$ cat config.mk
export PLATFORM = asap7
export DESIGN_NAME = maprom_load_tracker
export DESIGN_NICKNAME = d
export VERILOG_FILES = /design/src/rtl/maprom_load_tracker_pkg.sv /design/src/rtl/maprom_load_tracker_strobe_sync_edge.sv /design/src/rtl/maprom_load_tracker.sv
export SDC_FILE = /design/constraint.sdc
export NUM_CORES = 1
export LEC_CHECK = 0
export BUFFER_PORTS_ARGS = -buffer_cell BUFx2_ASAP7_75t_R
export CORE_AREA = 1 1 10 10.2
export CORNER = TC
export DETAILED_ROUTE_END_ITERATION = 10
export DIE_AREA = 0 0 11 11.2
export GPL_ROUTABILITY_DRIVEN = 0
export HOLD_SLACK_MARGIN = 12.0
export PLACE_DENSITY = 0.73
export SLEW_MARGIN = 20
export SYNTH_ARGS = -nofsm -noshare
export SYNTH_HDL_FRONTEND = slang
export SYNTH_SLANG_ARGS = --single-unit
export TNS_END_PERCENT = 50
$ cat constraint.sdc
# times in ps, capacitances in fF
create_clock -name clk -period 470 [get_ports clk]
set_input_delay 70.5 -clock clk [delete_from_list [all_inputs] [get_ports clk]]
set_output_delay 70.5 -clock clk [all_outputs]
set_load 5 [all_outputs]
$ cat src/rtl/maprom_load_tracker_pkg.sv
// Shared constants for the MapROM load tracker: FSM encoding and ROM window geometry.
package maprom_pkg;

  typedef logic [1:0] state_t;

  localparam state_t ST_IDLE    = 2'd0;
  localparam state_t ST_LOADING = 2'd1;
  localparam state_t ST_DONE    = 2'd2;
  localparam state_t ST_FAULT   = 2'd3;

  localparam logic [23:0] ROM_BASE   = 24'hF8_0000;
  localparam int          PAGE_W_DEF = 7;
  localparam logic [6:0]  LAST_PAGE  = 7'h7F;

endpackage

$ cat src/rtl/maprom_load_tracker_strobe_sync_edge.sv
// Brings the asynchronous combined data strobe into the clk domain and emits a
// single-cycle pulse on each falling edge (one pulse per bus cycle).
module strobe_sync_edge (
  input  logic clk,
  input  logic maprom_rst,
  input  logic strb_n,
  output logic ev
);

  logic [1:0] sync_r;
  logic       prev_r;

  // Idle level of the strobe is high, so reset to 1 to avoid a spurious pulse.
  always_ff @(posedge clk or posedge maprom_rst) begin
    if (maprom_rst) begin
      sync_r <= 2'b11;
      prev_r <= 1'b1;
      ev     <= 1'b0;
    end else begin
      sync_r <= {sync_r[0], strb_n};
      prev_r <= sync_r[1];
      ev     <= prev_r & ~sync_r[1];
    end
  end

endmodule

$ cat src/rtl/maprom_load_tracker.sv
// Qualifies an ordered, complete Kickstart load into the F80000-FFFFFF shadow
// window before MapROM is allowed to engage.
module maprom_load_tracker
  import maprom_pkg::*;
#(
  parameter int PAGE_W  = PAGE_W_DEF,
  parameter int MIN_WR  = 16,
  parameter int CNT_W   = 5,
  parameter int TIMEOUT = 1 << 20,
  parameter int TO_W    = 21
) (
  input  logic                 clk,
  input  logic                 maprom_rst,
  input  logic [PAGE_W+11:12]  ah,
  input  logic                 rom_range,
  input  logic                 rw,
  input  logic                 _uds,
  input  logic                 _lds,
  input  logic                 maprom_on,
  output logic                 maprom_loaded,
  output logic                 maprom_fault,
  output logic [PAGE_W-1:0]    progress
);

  localparam logic [PAGE_W-1:0] PAGE_ZERO = {PAGE_W{1'b0}};
  localparam logic [PAGE_W-1:0] LAST_PG   = {PAGE_W{1'b1}};
  localparam logic [PAGE_W:0]   PAGE_ONE  = {{PAGE_W{1'b0}}, 1'b1};
  localparam logic [CNT_W-1:0]  CNT_ONE   = {{(CNT_W-1){1'b0}}, 1'b1};
  localparam logic [CNT_W-1:0]  CNT_MAX   = {CNT_W{1'b1}};
  localparam logic [CNT_W-1:0]  CNT_MIN   = CNT_W'(MIN_WR);
  localparam logic [TO_W-1:0]   TO_ZERO   = {TO_W{1'b0}};
  localparam logic [TO_W-1:0]   TO_ONE    = {{(TO_W-1){1'b0}}, 1'b1};
  localparam logic [TO_W-1:0]   TO_LAST   = TO_W'(TIMEOUT - 1);

  logic              ev_s;
  logic              q_s;
  logic [PAGE_W-1:0] page_s;
  logic [PAGE_W:0]   next_page_s;
  logic              bad_s;

  state_t            state_r, state_n;
  logic [PAGE_W-1:0] cur_r, cur_n;
  logic [CNT_W-1:0]  cnt_r, cnt_n;
  logic [TO_W-1:0]   to_r, to_n;

  strobe_sync_edge u_strobe (
    .clk        (clk),
    .maprom_rst (maprom_rst),
    .strb_n     (_uds & _lds),
    .ev         (ev_s)
  );

  assign page_s      = ah;
  assign q_s         = ev_s & rom_range & ~rw & ~maprom_on;
  // One bit wider than the page index so the last page never wraps to page 0.
  assign next_page_s = {1'b0, cur_r} + PAGE_ONE;

  // Next-state, page/count and timeout evaluation.
  always_comb begin
    state_n = state_r;
    cur_n   = cur_r;
    cnt_n   = cnt_r;
    to_n    = to_r;
    bad_s   = 1'b0;
    case (state_r)
      ST_IDLE: begin
        if (q_s && (page_s == PAGE_ZERO)) begin
          state_n = ST_LOADING;
          cur_n   = PAGE_ZERO;
          cnt_n   = CNT_ONE;
          to_n    = TO_ZERO;
        end else begin
          state_n = ST_IDLE;
        end
      end
      ST_LOADING: begin
        if (q_s) begin
          to_n = TO_ZERO;
          if (page_s == cur_r) begin
            cnt_n = (cnt_r == CNT_MAX) ? cnt_r : cnt_r + CNT_ONE;
          end else if (page_s < cur_r) begin
            cnt_n = cnt_r;
          end else if (({1'b0, page_s} == next_page_s) && (cnt_r >= CNT_MIN)) begin
            cur_n = page_s;
            cnt_n = CNT_ONE;
          end else begin
            bad_s = 1'b1;
          end
          if (bad_s) begin
            state_n = ST_FAULT;
          end else if ((cur_n == LAST_PG) && (cnt_n >= CNT_MIN)) begin
            state_n = ST_DONE;
          end else begin
            state_n = ST_LOADING;
          end
        end else if (!maprom_on) begin
          if (to_r == TO_LAST) begin
            state_n = ST_FAULT;
          end else begin
            to_n = to_r + TO_ONE;
          end
        end else begin
          to_n = to_r;
        end
      end
      ST_DONE: begin
        state_n = ST_DONE;
      end
      ST_FAULT: begin
        state_n = ST_FAULT;
      end
      default: begin
        state_n = ST_FAULT;
      end
    endcase
  end

  // State, counters and registered outputs.
  always_ff @(posedge clk or posedge maprom_rst) begin
    if (maprom_rst) begin
      state_r       <= ST_IDLE;
      cur_r         <= PAGE_ZERO;
      cnt_r         <= {CNT_W{1'b0}};
      to_r          <= TO_ZERO;
      maprom_loaded <= 1'b0;
      maprom_fault  <= 1'b0;
      progress      <= PAGE_ZERO;
    end else begin
      state_r       <= state_n;
      cur_r         <= cur_n;
      cnt_r         <= cnt_n;
      to_r          <= to_n;
      maprom_loaded <= (state_n == ST_DONE);
      maprom_fault  <= (state_n == ST_FAULT);
      progress      <= cur_n;
    end
  end

endmodule

==> results of run 1 <==
cells in the mapped netlist (5+ instances only):
cell / number / area share, %
DFFASRHQNx1: 41 / 44
OR4x1: 12 / 3.5
OA21x2: 10 / 2.9
NAND2x1: 14 / 3.5
AOI21x1: 5 / 1.7
AO32x1: 9 / 3.0
INVx1: 31 / 3.9
OR3x1: 16 / 4.0
AO21x1: 6 / 1.5
OR5x1: 6 / 2.0
OR2x2: 11 / 2.8
NOR2x1: 10 / 2.5
XOR2x2: 13 / 6.0
AND2x2: 8 / 2.0
AND3x1: 13 / 3.3
OAI21x1: 10 / 3.3
logic make-up (layout without fill, tap and decap cells):
group,Yosys count,count (layout),synth area share (%)
flip-flops,41,41,44.4
XOR/XNOR,14,14,6.42
AND/OR/NAND/NOR,99,99,27.2
AO/OA/AOI/OAI,50,50,16.5
buffers and inverters,35,68,4.92
other,1,41,0.125
adder cells (fa/ha/maj),1,1,0.375
routing by layer:
metal | track usage (%) | routed length [um] | vias to the layer above
M7 | 0 | 0 | -
M5 | 2.23 | 21 | 0
M2 | 14.4 | 239 | 1362
M4 | 1.62 | 42 | 21
M1 | - | - | 955
M6 | 0 | 0 | 0
M3 | 13.3 | 317 | 102
worst max path at each step:
stage	startpoint	to	slack, ps	cells past startpoint
floorplan	ah[12]	to_r[14]	28	10
global placement	ah[13]	to_r[14]	29	10
detailed placement	ah[13]	to_r[14]	25	10
CTS	to_r[0]	to_r[20]	49	9
global route	to_r[0]	to_r[20]	37	9
finish	to_r[0]	to_r[20]	44	9
where the power goes:
group / internal, mW / switching [mW] / leakage (nW)
combinational: 0.00557 / 0.00947 / 24.9
clock: 0.0224 / 0.0373 / 0.904
sequential: 0.0764 / 0.000560 / 7.47
total: 0.104 / 0.0473 / 33.3
cell usage in the layout (no fill, tap or decap), types with 2 or more instances in the layout:
cell,n
OAI21x1,10
AO32x1,9
OA21x2,10
OR2x2,11
NAND2x1,14
TIEHIx1,41
OR5x1,6
AND5x1,2
INVx1,31
BUFx3,7
AND3x1,13
DFFASRHQNx1,41
AOI21x1,5
AO21x1,6
AO221x1,2
AO22x1,2
XOR2x2,13
NOR2x1,10
OA211x2,2
AND2x2,8
OR3x1,16
AND2x4,2
AND4x1,3
BUFx2,27
OR4x1,12
registers in the layout, indices dropped and copies added, names as in the netlist:
register and count:
maprom_fault 1, u_strobe.ev 1, u_strobe.prev_r 1, cnt_r 5, u_strobe.sync_r 2, to_r 21, maprom_loaded 1, state_r 2
cur_r 7
area by class of cell:
class                   instances  area (um^2)
clock buffers                   6        0.569
clock inverters                 2        0.204
fillers                       456         38.6
inverters                      31         1.36
multi-input cells             164         17.7
flip-flops and latches         41         15.5
well taps                      66         1.92
tie cells                      41         1.79
repair buffers                 29         2.22
critical path, cell delays in order, from the launching register on:
cell and delay [ps]:
DFFASRHQNx1 89, OR4x1 44, OR4x1 54, OR5x1 64, NAND3x2 26, AND2x4 25
OR4x1 20, OR3x1 32, OR3x1 24, AND3x1 25
per-stage QoR:
step	area, um^2	hold WS, ps	std cells	total power [mW]
after global placement	40.5	47.8	372	0.0947
final	41.3	25.6	380	0.152
after global routing	41.3	19.5	380	0.157
after floorplan	36.7	46.6	281	0.0904
after CTS	41.3	23.1	380	0.153
after detailed placement	40.5	47.3	372	0.0949
==> run metrics, run 1 <==
status completed; Clock Sinks 41; Final min period 426 ps; highest clock rate 2350 MHz; Area Growth Syn to Fin 18.0%; R2R setup slack 44 ps; CTS max path bufs 2; setup bufs post-CTS 0; ys async rst share 100%; sequential share of the synthesized area 44.4%; setup TNS 0 ps; top-level I/O count 23; GRT overflow 0; cts repair resizes 0; Initial Util 43.8%; Die X 11 um; Cell variety after synth 33; CTS buffer count 5; DP HPWL 465 um; vias per cell 6.42; GRT Util Overall 6.47%; Worst Tran Pin Value 182 ps; Max FO, Critical Path 7; Syn Std Cell Area 35.0 um^2; FF-to-FF End to_r[20]; Clock Pin Slew Worst Setup and Hold Paths 44 ps; routed wire length 620 um; Worst slew margin 43.0%; min-delay src _lds; worst skew pair latency 57 ps; Hold Crit Class primary input to register; root buffer cell BUFx2; largest net degree at the start of global routing 26; PwrDens 3680 nW/um^2; first-pass GRT wire length 1050 um; die area 123 um^2; DRT iter0 DRCs 66; RSZ-0062 raised after global routing false; Layout Utilization 51.7%; crit path kind register to register; vias 2,440; Worst EP arrival 463 ps; Routed Antenna Nets 0; nets 327; FF-to-FF Start to_r[0]; Top FF cell, synth DFFASRHQNx1; final slew viol count 0; setup violators final 0; number of global-route vias before repair 2,380; clk_skew 7.51 ps; Final Cycle Share 90.7%; IO Port Bufs 22; wire length per cell 1.63 um; clock tree from TritonCTS built; Yosys warning count 1; leakage power 33.3 nW; Critical Path Start Type register; num rows 33; max cap viols 0; cell count after synthesis 241; Place WS 25.5 ps; final setup margin 43.9 ps; hold path endpoint u_strobe.sync_r[0]; Hold Crit Depth 2; Worst Path Required 507 ps; VDD IR max 0.00176 V; critical path endpoint category register; Antenna diodes 0; DRC 0; R2R cell count 9; CTS H-Tree Depth 2; #FFs+latches synth 41; layout cell share with drive strength beyond 1 28.7%; core area 79.9 um^2; Vert. Die Dim 11.2 um; Avg Cell Area, Syn 0.145 um^2; CTS Hold Bufs 0; 1st-pass router iterations 3; final hold viol count 0
No activity file was read; power rests on OpenSTA's default activity.
==> run 2: changes to the inputs <==
- GPL_TIMING_DRIVEN: default -> 0
==> run 2 against run 1 <==
Net effect:
- combinational power up 3%
- final cell count fell by 0.79%
- die area unchanged
- critical path type unchanged
- critical endpoint is now to_r[12]
- largest cell class unchanged
- highest routed layer unchanged
==> run metrics, run 2 (synthesis results as in run 1) <==
status completed; FF-to-FF Start to_r[0]; CTS Hold Bufs 0 (unchanged); leakage power 33.1 nW (-0.61%); NetSw 0.0455 mW (-4.0%); setup bufs post-CTS 0 (unchanged); clock tree from TritonCTS built; # placed instances 369 (-0.81%); number of global-route vias before repair 2,352 (-1.2%); critical path endpoint category register; Final min period 441 ps (+15.0 ps); Antenna diodes 0 (unchanged); CTS buffer count 5 (unchanged); vias per cell 6.56 (+2.2%); 1st-pass router iterations 4 (+1); nets 324 (-0.92%); CTS H-Tree Depth 2 (unchanged); Crit. Startpoint to_r[0]; combinational power share 10.5% (+0.6 points); Critical Path Start Type register; final slew viol count 0 (unchanged); fillers 412 (-9.6%); VDD IR max 0.00113 V (-36%); crit path kind register to register; top-level I/O count 23 (unchanged); internal power consumption 0.102 mW (-1.9%); R2R cell count 9 (unchanged); biggest regs to_r: 21 flops, cur_r: 7 flops, cnt_r: 5 flops; Final Cycle Share 93.9% (+3.2 points); IO Port Bufs 21 (-4.5%); CTS max path bufs 2 (unchanged); clock share of power 37.4% (-1.9 points); Worst slew margin 72.0% (+29 points); R2R setup slack 29 ps (-15 ps); Worst Path Required 511 ps (+4 ps); die area 123 um^2 (unchanged); wire length per cell 1.62 um (-0.50%); worst skew pair latency 56 ps (about the same); clk_skew 6.70 ps (-0.814 ps); Storage cell area 15.5 um^2 (unchanged); Die X 11 um (unchanged); Most flops, register to_r; Max FO, Critical Path 7 (unchanged); root buffer cell BUFx2; Worst EP arrival 482 ps (+19 ps); critical path endpoint to_r[12]; Finished Layout Cells 377 (-0.79%); Layout Utilization 51.6% (-0.073 points); switching share of power 30.7% (-0.46 points); PwrDens 3590 nW/um^2 (-2.4%); cts repair resizes 0 (unchanged); Area Growth Syn to Fin 17.8%; routed wire length 612 um (-1.3%); Clock Sinks 41 (unchanged); Hold Crit Class primary input to register; GRT overflow 0 (unchanged); num rows 33 (unchanged); vias 2,473 (+1.4%); RSZ-0062 raised after global routing false; Worst Tran Pin Value 89.5 ps (-92.9 ps); Tot Pwr 0.148 mW (-2.5%); DRT iter0 DRCs 53 (-20%); highest clock rate 2270 MHz (-3.4%); setup violators final 0 (unchanged); FF-to-FF End to_r[12]; GRT Util Overall 6.46% (-0.014 points); first-pass GRT wire length 1050 um (-0.19%); DP HPWL 456 um (-1.8%); Vert. Die Dim 11.2 um (unchanged); Initial Util 43.8% (unchanged); most frequent cells in the layout DFFASRHQNx1, TIEHIx1, INVx1; core area 79.9 um^2 (unchanged); final hold viol count 0 (unchanged); max reg flops 21 (unchanged); Routed Antenna Nets 0 (unchanged); max cap viols 0 (unchanged); footprint of the multi-input gates 17.7 um^2 (unchanged); layout cell share with drive strength beyond 1 28.3% (-0.37 points); Reg power frac 52.1% (+1.4 points); Clock Pin Slew Worst Setup and Hold Paths 40 ps (-4 ps); largest net degree at the start of global routing 25 (-3.8%); DRC 0 (unchanged)
[run 2: how the worst min path moves through the flow]
stage                                  start                 end  slack [ps]  cells past startpoint
final                                   _lds  u_strobe.sync_r[0]          25                      2
after global routing                    _lds  u_strobe.sync_r[0]          21                      2
after CTS                               _lds  u_strobe.sync_r[0]          24                      2
after detailed placement  u_strobe.sync_r[0]  u_strobe.sync_r[1]          47                      1
after global placement    u_strobe.sync_r[0]  u_strobe.sync_r[1]          47                      1
after floorplan           u_strobe.sync_r[0]  u_strobe.sync_r[1]          47                      1
[run 2: through the flow]
stage / area (um^2) / hold slack, ps / setup slack, ps / setup TNS, ps
2_1_floorplan: 36.7 / 46.6 / 27.9 / 0
3_3_place_gp: 40.2 / 47.1 / -0.00841 / -0.00841
3_5_place_dp: 40.5 / 47.4 / -0.691 / -0.691
4_1_cts: 41.2 / 23.8 / 30.2 / 0
5_1_grt: 41.2 / 20.9 / 17.5 / 0
6_report: 41.2 / 25.1 / 28.9 / 0
[run 2: cell type report]
cell class | count | area share (%)
multi-input cells | 164 | 42.9
flip-flops and latches | 41 | 37.7
well taps | 66 | 4.67
repair buffers | 22 | 4.49
tie cells | 41 | 4.35
inverters | 31 | 3.33
clock buffers | 6 | 1.31
plain buffers | 4 | 0.884
clock inverters | 2 | 0.389
[run 2: critical path, cell delays in order (launching register included)]
cell and delay (ps):
DFFASRHQNx1 87, OR4x1 44, OR4x1 53, OR5x1 63
NAND3x2 34, AND2x4 29, OR5x1 37, OR3x1 33
XOR2x2 26, AND2x2 19
[run 2: routing by layer]
layer	vias to the layer above	GRT usage, %	wire length, um
M2	1379	14.5	241
M3	122	13.2	303
M7	-	0	0
M4	22	1.56	46
M5	0	2.16	21
M1	950	-	-
M6	0	0	0
[run 2: power groups by stage]
stage          combinational [mW]  sequential (mW)  clock [mW]
2_1_floorplan              0.0104           0.0800           0
3_3_place_gp               0.0144           0.0801           0
3_5_place_dp               0.0154           0.0799           0
4_1_cts                    0.0154           0.0770      0.0567
5_1_grt                    0.0166           0.0770      0.0599
6_report                   0.0155           0.0770      0.0553
